File: src/rtl/sample_rr_sched_if.sv
// Handshake bundle for sample_rr_sched: N sampled inputs, one tagged output,
// plus the sticky overrun flags and their clear strobe.
interface sample_rr_sched_if #(
    parameter int N = 4,
    parameter int W = 16
);
    localparam int CW = (N > 1) ? $clog2(N) : 1;

    logic [N*W-1:0] din_data;
    logic [N-1:0]   din_valid;
    logic [N-1:0]   din_ready;
    logic [W-1:0]   dout_data;
    logic [CW-1:0]  dout_ctrl;
    logic           dout_valid;
    logic           dout_ready;
    logic [N-1:0]   ovr;
    logic           ovr_clr;

    modport master (
        output din_data, din_valid, dout_ready, ovr_clr,
        input  din_ready, dout_data, dout_ctrl, dout_valid, ovr
    );

    modport slave (
        input  din_data, din_valid, dout_ready, ovr_clr,
        output din_ready, dout_data, dout_ctrl, dout_valid, ovr
    );
endinterface

File: src/rtl/sample_rr_sched.sv
// Round-robin scheduler sharing one output between N latest-value channels;
// each grant is tagged with its channel index.
module sample_rr_sched #(
    parameter int           N          = 4,
    parameter int           W          = 16,
    parameter logic [W-1:0] INIT       = '0,
    parameter bit           INIT_VALID = 1'b0
) (
    input  logic              clk,
    input  logic              rst,
    sample_rr_sched_if.slave  bus
);
    localparam int CW = (N > 1) ? $clog2(N) : 1;

    logic [W-1:0]   din_arr [N];
    logic [W-1:0]   reg_q   [N];
    logic [W-1:0]   reg_d   [N];
    logic [N-1:0]   pend_q, pend_d;
    logic [N-1:0]   ovr_q, ovr_d;
    logic [CW-1:0]  ptr_q, ptr_d;
    logic [W-1:0]   dout_data_q, dout_data_d;
    logic [CW-1:0]  dout_ctrl_q, dout_ctrl_d;
    logic           dout_valid_q, dout_valid_d;

    logic [N-1:0]   req;
    logic [N-1:0]   ovr_set;
    logic [2*N-1:0] dbl;
    logic [CW-1:0]  off;
    logic [CW:0]    sum;
    logic [CW-1:0]  win;
    logic           load;
    logic           grant;

    for (genvar g = 0; g < N; g++) begin : g_unpack
        assign din_arr[g] = bus.din_data[g*W +: W];
    end

    // Rotate requests so ptr sits at bit 0, pick the lowest, rotate back.
    always_comb begin
        req = pend_q | bus.din_valid;
        dbl = {req, req} >> ptr_q;
        off = '0;
        for (int i = N - 1; i >= 0; i--) begin
            if (dbl[i]) off = CW'(i);
        end
        sum = {1'b0, ptr_q} + {1'b0, off};
        if (sum >= (CW+1)'(N)) win = CW'(sum - (CW+1)'(N));
        else                   win = CW'(sum);
    end

    always_comb begin
        load  = !dout_valid_q || bus.dout_ready;
        grant = load && (|req);

        reg_d        = reg_q;
        pend_d       = pend_q;
        ptr_d        = ptr_q;
        dout_data_d  = dout_data_q;
        dout_ctrl_d  = dout_ctrl_q;
        dout_valid_d = dout_valid_q;

        for (int i = 0; i < N; i++) begin
            ovr_set[i] = bus.din_valid[i] && pend_q[i] &&
                         !(grant && (win == CW'(i)));
            if (bus.din_valid[i]) begin
                reg_d[i]  = din_arr[i];
                pend_d[i] = 1'b1;
            end
        end

        if (grant) begin
            dout_data_d  = bus.din_valid[win] ? din_arr[win] : reg_q[win];
            dout_ctrl_d  = win;
            dout_valid_d = 1'b1;
            pend_d[win]  = 1'b0;
            ptr_d        = (win == CW'(N - 1)) ? '0 : win + CW'(1);
        end else if (load) begin
            dout_valid_d = 1'b0;
        end

        // A fresh overrun outranks the clear strobe.
        ovr_d = (bus.ovr_clr ? '0 : ovr_q) | ovr_set;
    end

    always_ff @(posedge clk) begin
        if (rst) begin
            for (int i = 0; i < N; i++) reg_q[i] <= INIT;
            pend_q       <= {N{INIT_VALID}};
            ovr_q        <= '0;
            ptr_q        <= '0;
            dout_data_q  <= '0;
            dout_ctrl_q  <= '0;
            dout_valid_q <= 1'b0;
        end else begin
            reg_q        <= reg_d;
            pend_q       <= pend_d;
            ovr_q        <= ovr_d;
            ptr_q        <= ptr_d;
            dout_data_q  <= dout_data_d;
            dout_ctrl_q  <= dout_ctrl_d;
            dout_valid_q <= dout_valid_d;
        end
    end

    assign bus.din_ready  = '1;
    assign bus.dout_data  = dout_data_q;
    assign bus.dout_ctrl  = dout_ctrl_q;
    assign bus.dout_valid = dout_valid_q;
    assign bus.ovr        = ovr_q;
endmodule

File: src/flat_wrapper.sv
// flat-port wrapper written by rule: the top's interface ports become plain ports
module sample_rr_sched_flat 
#(
    parameter int           N          = 4,
    parameter int           W          = 16,
    parameter logic [W-1:0] INIT       = '0,
    parameter bit           INIT_VALID = 1'b0
)
  (clk, rst, bus_din_data, bus_din_valid, bus_dout_ready, bus_ovr_clr, bus_din_ready, bus_dout_data, bus_dout_ctrl, bus_dout_valid, bus_ovr);
  sample_rr_sched_if #(.N(N), .W(W)) bus_i ();
  input  logic clk;
  input  logic rst;
  input wire logic [$bits(bus_i.din_data)-1:0] bus_din_data;
  input wire logic [$bits(bus_i.din_valid)-1:0] bus_din_valid;
  input wire logic [$bits(bus_i.dout_ready)-1:0] bus_dout_ready;
  input wire logic [$bits(bus_i.ovr_clr)-1:0] bus_ovr_clr;
  output wire logic [$bits(bus_i.din_ready)-1:0] bus_din_ready;
  output wire logic [$bits(bus_i.dout_data)-1:0] bus_dout_data;
  output wire logic [$bits(bus_i.dout_ctrl)-1:0] bus_dout_ctrl;
  output wire logic [$bits(bus_i.dout_valid)-1:0] bus_dout_valid;
  output wire logic [$bits(bus_i.ovr)-1:0] bus_ovr;
  assign bus_i.din_data = bus_din_data;
  assign bus_i.din_valid = bus_din_valid;
  assign bus_i.dout_ready = bus_dout_ready;
  assign bus_i.ovr_clr = bus_ovr_clr;
  assign bus_din_ready = bus_i.din_ready;
  assign bus_dout_data = bus_i.dout_data;
  assign bus_dout_ctrl = bus_i.dout_ctrl;
  assign bus_dout_valid = bus_i.dout_valid;
  assign bus_ovr = bus_i.ovr;
  sample_rr_sched #(.N(N), .W(W), .INIT(INIT), .INIT_VALID(INIT_VALID)) u_core (.clk(clk), .rst(rst), .bus(bus_i));
endmodule
File: config.mk
export PLATFORM = asap7
export DESIGN_NAME = sample_rr_sched_flat
export DESIGN_NICKNAME = d
export VERILOG_FILES = /design/src/rtl/sample_rr_sched_if.sv /design/src/rtl/sample_rr_sched.sv /design/src/flat_wrapper.sv
export SDC_FILE = /design/constraint.sdc
export NUM_CORES = 1
export LEC_CHECK = 0
export ABC_CLOCK_PERIOD_IN_PS = 344
export BUFFER_PORTS_ARGS = -buffer_cell BUFx2_ASAP7_75t_R
export CORE_MARGIN = 1
export CORE_UTILIZATION = 52
export CORNER = BC
export DETAILED_ROUTE_END_ITERATION = 8
export GPL_ROUTABILITY_DRIVEN = 0
export GPL_TIMING_DRIVEN = 0
export HOLD_SLACK_MARGIN = 15.0
export PLACE_DENSITY = 0.75
export SLEW_MARGIN = 20
export SYNTH_ARGS = -nofsm -noshare
export SYNTH_HDL_FRONTEND = slang
export SYNTH_SLANG_ARGS = --single-unit
File: constraint.sdc
# times in ps, capacitances in fF
create_clock -name clk -period 344 [get_ports clk]
set_input_delay 0 -clock clk [delete_from_list [all_inputs] [get_ports clk]]
set_output_delay 0 -clock clk [all_outputs]
set_load 5 [all_outputs]
; ---- Word-level counts from Yosys, hierarchy flattened
; Index checks and enable logic that the tools add are counted.
[totals]
inputBits = 72
output_inout_bits = 27
wordCells = 74
regBits = 93
[classes]
shift = 1
order_cmp = 4
n_mux = 25
eq_ne = 3
n_reduce_logical = 23
add_sub_neg = 3
bitwise = 5
[op_table]
columns = operator, n
row1 = 16-bit 2-to-1 mux, 5
row2 = 16-bit binary-select mux with 2-bit select, 2
row3 = 1-bit logical AND, 14
row4 = 2-bit 2-to-1 mux, 6
row5 = 1-bit 2-to-1 mux, 8
row6 = 4-bit 2-to-1 mux, 2
row7 = 4-bit OR, 2
row8 = 8-bit by 2-bit >> shifter with 4-bit output, 1
row9 = 3-bit greater-or-equal comparator (second input constant), 2
row10 = 1-bit logical NOT, 5
row11 = 4-bit AND, 1
row12 = 2-bit == test (second input constant), 2
row13 = 4-bit inverter, 1
row14 = 4-bit OR reduction, 1
row15 = 2-bit by 2-bit adder with 3-bit output, 1
row16 = 2-bit by 3-bit < comparator with 1-bit output (second input constant), 1
row17 = 2-bit inverter with 3-bit output, 1
row18 = 2-bit by 1-bit adder with 2-bit output (second input constant), 1
row19 = 1-bit binary-select mux with 2-bit select, 1
row20 = 1-bit demux with 2-bit select, 1
row21 = 2-bit by 1-bit == test with 1-bit output (second input constant), 1
row22 = 2-bit by 1-bit greater-or-equal comparator with 1-bit output (second input constant), 1
row23 = 2-bit logical NOT, 1
row24 = 2-bit nonzero test, 1
row25 = 2 further kinds, 2

; ---- Longest topological paths before layout
[depth]
ltp_word = 16
depth_mapped = 9
depth_no_buf = 7

; ---- Worst setup path before layout
; OpenSTA, ideal clock, no wires.
[synth_timing]
kind = reg-to-reg
from = register u_core.pend_q[2]
to = register u_core.dout_data_q[14], in the netlist u_core.bus.dout_data[14]
slack_ps = 91.6
path_stages_with_launch = 10
arrival_time_ps = 237.0
required_time_ps = 328.6
synth_period_minus_slack_ps = 252.4
setup_time_ps = 15.4
cell_sequence = DFFHQNx1 INVx1 OR5x1 AND4x1 OR3x1 BUFx3 NOR3x1 BUFx3 AO211x2 AO32x1
[synth_between]
elab_chain_cells = 14
word_cells_on_any_way = 22
[synth_lines]
columns = element, line
row1 = start: declaration, sample_rr_sched.sv:18  ; logic [N-1:0] pend_q, pend_d;
row2 = start signal: assignment, sample_rr_sched.sv:88  ; pend_q <= {N{INIT_VALID}};
row3 = start signal: assignment, sample_rr_sched.sv:96  ; pend_q <= pend_d;
row4 = 4-bit OR (*), sample_rr_sched.sv:40  ; req = pend_q | bus.din_valid;
row5 = 8-bit by 2-bit >> shifter with 4-bit output, sample_rr_sched.sv:41  ; dbl = {req, req} >> ptr_q;
row6 = 2-bit 2-to-1 mux (4 in series), sample_rr_sched.sv:44  ; if (dbl[i]) off = CW'(i);
row7 = 2-bit by 2-bit adder with 3-bit output, sample_rr_sched.sv:46  ; sum = {1'b0, ptr_q} + {1'b0, off};
row8 = 3-bit greater-or-equal comparator / 2-bit by 1-bit subtractor with 2-bit output (equally long branches), sample_rr_sched.sv:47  ; if (sum >= (CW+1)'(N)) win = CW'(sum - (CW+1)'(N));
row9 = 2-bit 2-to-1 mux, sample_rr_sched.sv:47
row10 = 2-bit inverter with 3-bit output (not written as such), sample_rr_sched.sv:72  ; dout_data_d = bus.din_valid[win] ? din_arr[win] : reg_q[win];
row11 = 16-bit binary-select mux with 2-bit select, sample_rr_sched.sv:72
row12 = 16-bit 2-to-1 mux (not written as such) (2 in series), sample_rr_sched.sv:72
row13 = 16-bit 2-to-1 mux, sample_rr_sched.sv:72
row14 = end signal: assignment, sample_rr_sched.sv:99  ; dout_data_q <= dout_data_d;
row15 = end: declaration, sample_rr_sched.sv:21  ; logic [W-1:0] dout_data_q, dout_data_d;
; Every way passes the cells marked *; elsewhere a longest branch is shown, timed or not. The select of a mux whose other input is x is not followed.
; A chain may end at the register's enable or synchronous reset.

; ---- Worst setup path in the final report
[layout_timing]
from = register u_core.pend_q[0]
to = register u_core.dout_data_q[0], in the netlist u_core.bus.dout_data[0]
; Same word-level chain as after synthesis.

==> impl_metrics.env <==
export IMPL_timing_critical_path_slowest_cell_delay_ps=47
export IMPL_timing_hold_violations_final=0
export IMPL_setup_worst_path_start="u_core.pend_q[0]"
export IMPL_critical_path_slowest_cell="DFFHQNx1_ASAP7_75t_R"
export IMPL_number_of_routed_nets_with_antenna_violations=0
export IMPL_holdCritPathClass="input pin to flop"
export IMPL_final_net_count=1046
export IMPL_cp_required_ps=387
export IMPL_cts_inserted_buffers=9
export IMPL_dpl_cell_count=770
export IMPL_power_ir_vdd_worst_mv=5.236
export IMPL_reg2reg_slack_ps=63
export IMPL_layout_worst_path_cycle_share=0.8159
export IMPL_diodes=0
export IMPL_synth_largest_type_area_fraction=0.3351
export IMPL_row_count=45
export IMPL_grt_start_max_net_pins=16
export IMPL_portion_of_the_post_synthesis_area_used_by_sequential_elements=0.3351
export IMPL_cts_hold_bufs=160
export IMPL_grt_overflow=0
export IMPL_worst_ep_arrival_time_ps=324
export IMPL_register_area_um2=27.12
export IMPL_final_max_slew_violation_count=0
export IMPL_per_cell_via_count_in_the_routed_design=7.292
export IMPL_grt_setup_unrepaired="false"
export IMPL_holdWs_ps=17.01
export IMPL_worst_skew_pair_late_latency_ps=50
export IMPL_cts_resized=0
export IMPL_floorplan_die_height_um=14.47
export IMPL_ratio_of_cells_with_drive_above_1_in_the_final_layout=0.6415
export IMPL_cts_sink_count=93
export IMPL_area_of_the_die_um2=209.5
export IMPL_drtPass1Iterations=4
export IMPL_worst_pin_slew_ps=91.48
export IMPL_ios=99
export IMPL_route_detailed_drc=0
export IMPL_timing_critical_path_fanout_max=10
export IMPL_synth_seq_cells=93
export IMPL_area_taken_by_multi_input_logic_gates_um2=47.49
export IMPL_max_cap_violations=0
export IMPL_num_vias=7795
export IMPL_mostFrequentLayoutCell="BUFx2_ASAP7_75t_R"
export IMPL_cp_startpoint_kind="flop"
export IMPL_critical_path_cell_count=10
export IMPL_max_clock_freq_ghz=3.563
export IMPL_p_per_area_nw_per_um2=16290
export IMPL_static_leakage_power_nw=63.02
export IMPL_track_usage=0.1242
export IMPL_grt_first_pass_wirelength_mm=3.320
export IMPL_final_core_utilization=0.7488
export IMPL_timing_setup_critical_path_class="flop to flop"
export IMPL_cts_clk_slew_worst_paths_ps=23
export IMPL_area_growth_syn_to_layout_pct=39.64
export IMPL_reg2reg_depth=10
export IMPL_endpoint="u_core.bus.dout_data[0]"
export IMPL_postPlaceCellArea_um2=90.45
export IMPL_io_buffer_count=93
export IMPL_regToRegEndpoint="u_core.bus.dout_data[0]"
export IMPL_fin_total_pwr_mw=1.840
export IMPL_ctsRootBufferMaster="BUFx4_ASAP7_75t_R"
export IMPL_post_synth_instance_area_um2=80.92
export IMPL_critPathBufInv=4
export IMPL_timing_final_crit_period_ps=280.7
export IMPL_whs_path_depth=6
export IMPL_initial_utilization=0.5362
export IMPL_reg_to_reg_startpoint="u_core.pend_q[0]"
export IMPL_finalSetupViolations=0
export IMPL_finish_instance_area_um2=113.0
export IMPL_tritoncts_clock_tree="built"
export IMPL_worstPathCellList="INVx1, OA211x2, AO21x2, OAI21x1, BUFx3, BUFx2, AO211x2, AO211x2, AO32x1, BUFx2"
export IMPL_dp_hpwl_mm=1.600
export IMPL_setup_ws_pre_cts_ps=72.03
export IMPL_cts_max_level=3
export IMPL_cts_setup_buffers=0
export IMPL_clock_skew_final_ps=3.712
export IMPL_synth_lib_cells_used_distinct=34
export IMPL_drt_wl_total_mm=2.375
export IMPL_finalNonFillerCells=1069
export IMPL_post_route_setup_tns_ps=0
export IMPL_status="complete, no violations"
export IMPL_clock_path_buffers=2
export IMPL_crit_path_end_kind="flop"
export IMPL_count_of_warnings_emitted_by_yosys=1
export IMPL_yosysTopAreaCell="DFFHQNx1_ASAP7_75t_R"
export IMPL_fp_dieW_um=14.47
export IMPL_mostFrequentLayoutCells="BUFx2_ASAP7_75t_R (429), OA211x2_ASAP7_75t_R (100), DFFHQNx1_ASAP7_75t_R (93)"
export IMPL_slew_limit_headroom=0.7141
export IMPL_grt_pass1_vias=6917
export IMPL_worst_path_dominant_cell_family="compound AO/OA/AOI/OAI gates"
export IMPL_synth_instances=584
export IMPL_core_area_um2=150.9
export IMPL_post_route_worst_setup_slack_ps=63.32
export IMPL_wire_per_inst_um=2.222
export IMPL_syn_avg_cell_area_um2=0.1386
export IMPL_nFillCells=707
export IMPL_ys_top_cells_by_area="DFFHQNx1_ASAP7_75t_R (34%), OA211x2_ASAP7_75t_R (14%), NAND2x1_ASAP7_75t_R (9.6%)"
export IMPL_drt_initial_drc_count=354
worst register-to-register path: cells and delay by family (launching register included):
kind | cells | stage delay, ps
buf+inv | 4 | 85
compound gates | 6 | 141
flops | 1 | 47
layout make-up:
cell class,count,share of cell area
Buffer,61,0.04142
Clock buffer,12,0.01406
Inverter,35,0.01406
Timing Repair Buffer,376,0.2426
Clock inverter,4,0.002839
Tie cell,4,0.001548
Multi-Input combinational cell,394,0.4203
Tap cell,90,0.02323
Sequential cell,93,0.2400
sequential cells by signal, indices dropped and copies added, names as in the netlist:
register               cells
u_core.bus.dout_data      16
u_core.pend_q              4
u_core.bus.ovr             4
u_core.reg_q              64
u_core.bus.dout_valid      1
u_core.bus.dout_ctrl       2
u_core.ptr_q               2
routing by layer:
layer  share of wire  GRT usage  vias to the layer above  routed length (um)
M1                 -          -                     2959                   -
M2              0.31     0.2592                     4110                 744
M3              0.53     0.2703                      631                1260
M4              0.11    0.02923                       95                 261
M5             0.045    0.04106                        0                 108
M6                 0          0                        0                   0
M7                 0          0                        -                   0
Yosys cell counts (all sizes together):
master and n:
OA211 100, DFFHQN 93, NAND2 89, BUF 61, INV 35, AO221 33
AO211 32, AND2 23, AOI21 19, NOR2 19, AOI211 18, AO32 16
OA21 10, AO21 7, AND3 4, OR3 4, NOR3 3, OAI21 3
OR2 3, AND4 2, AND5 2, OR5 2, AO33 1, AOI221 1
MAJ 1, OAI22 1, OR4 1, TIEHI 1
kinds of logic (layout without fill, tap and decap cells):
logic type / Yosys count / in the layout / synth area share
compound gates: 241 / 241 / 0.4160
flops: 93 / 93 / 0.3351
buf+inv: 96 / 488 / 0.07748
fa+ha+maj: 1 / 1 / 0.001622
other cells: 1 / 4 / 0.0005405
simple gates: 152 / 152 / 0.1692
where the power goes:
part	internal [mW]	switching [mW]
Combinational	0.486	0.527
Clock	0.122	0.152
Sequential	0.499	0.0540
worst min path at each step:
stage	startpoint	end	slack [ps]
floorplan	bus_ovr_clr	u_core.bus.ovr[1]	7
global placement	bus_ovr_clr	u_core.bus.ovr[1]	23
detailed placement	bus_ovr_clr	u_core.bus.ovr[1]	23
CTS	bus_din_data[54]	u_core.reg_q[6]	-30
global route	bus_ovr_clr	u_core.bus.ovr[0]	15
finish	bus_din_valid[2]	u_core.bus.ovr[2]	17
Note: power is estimated with default switching activity, not from simulation.
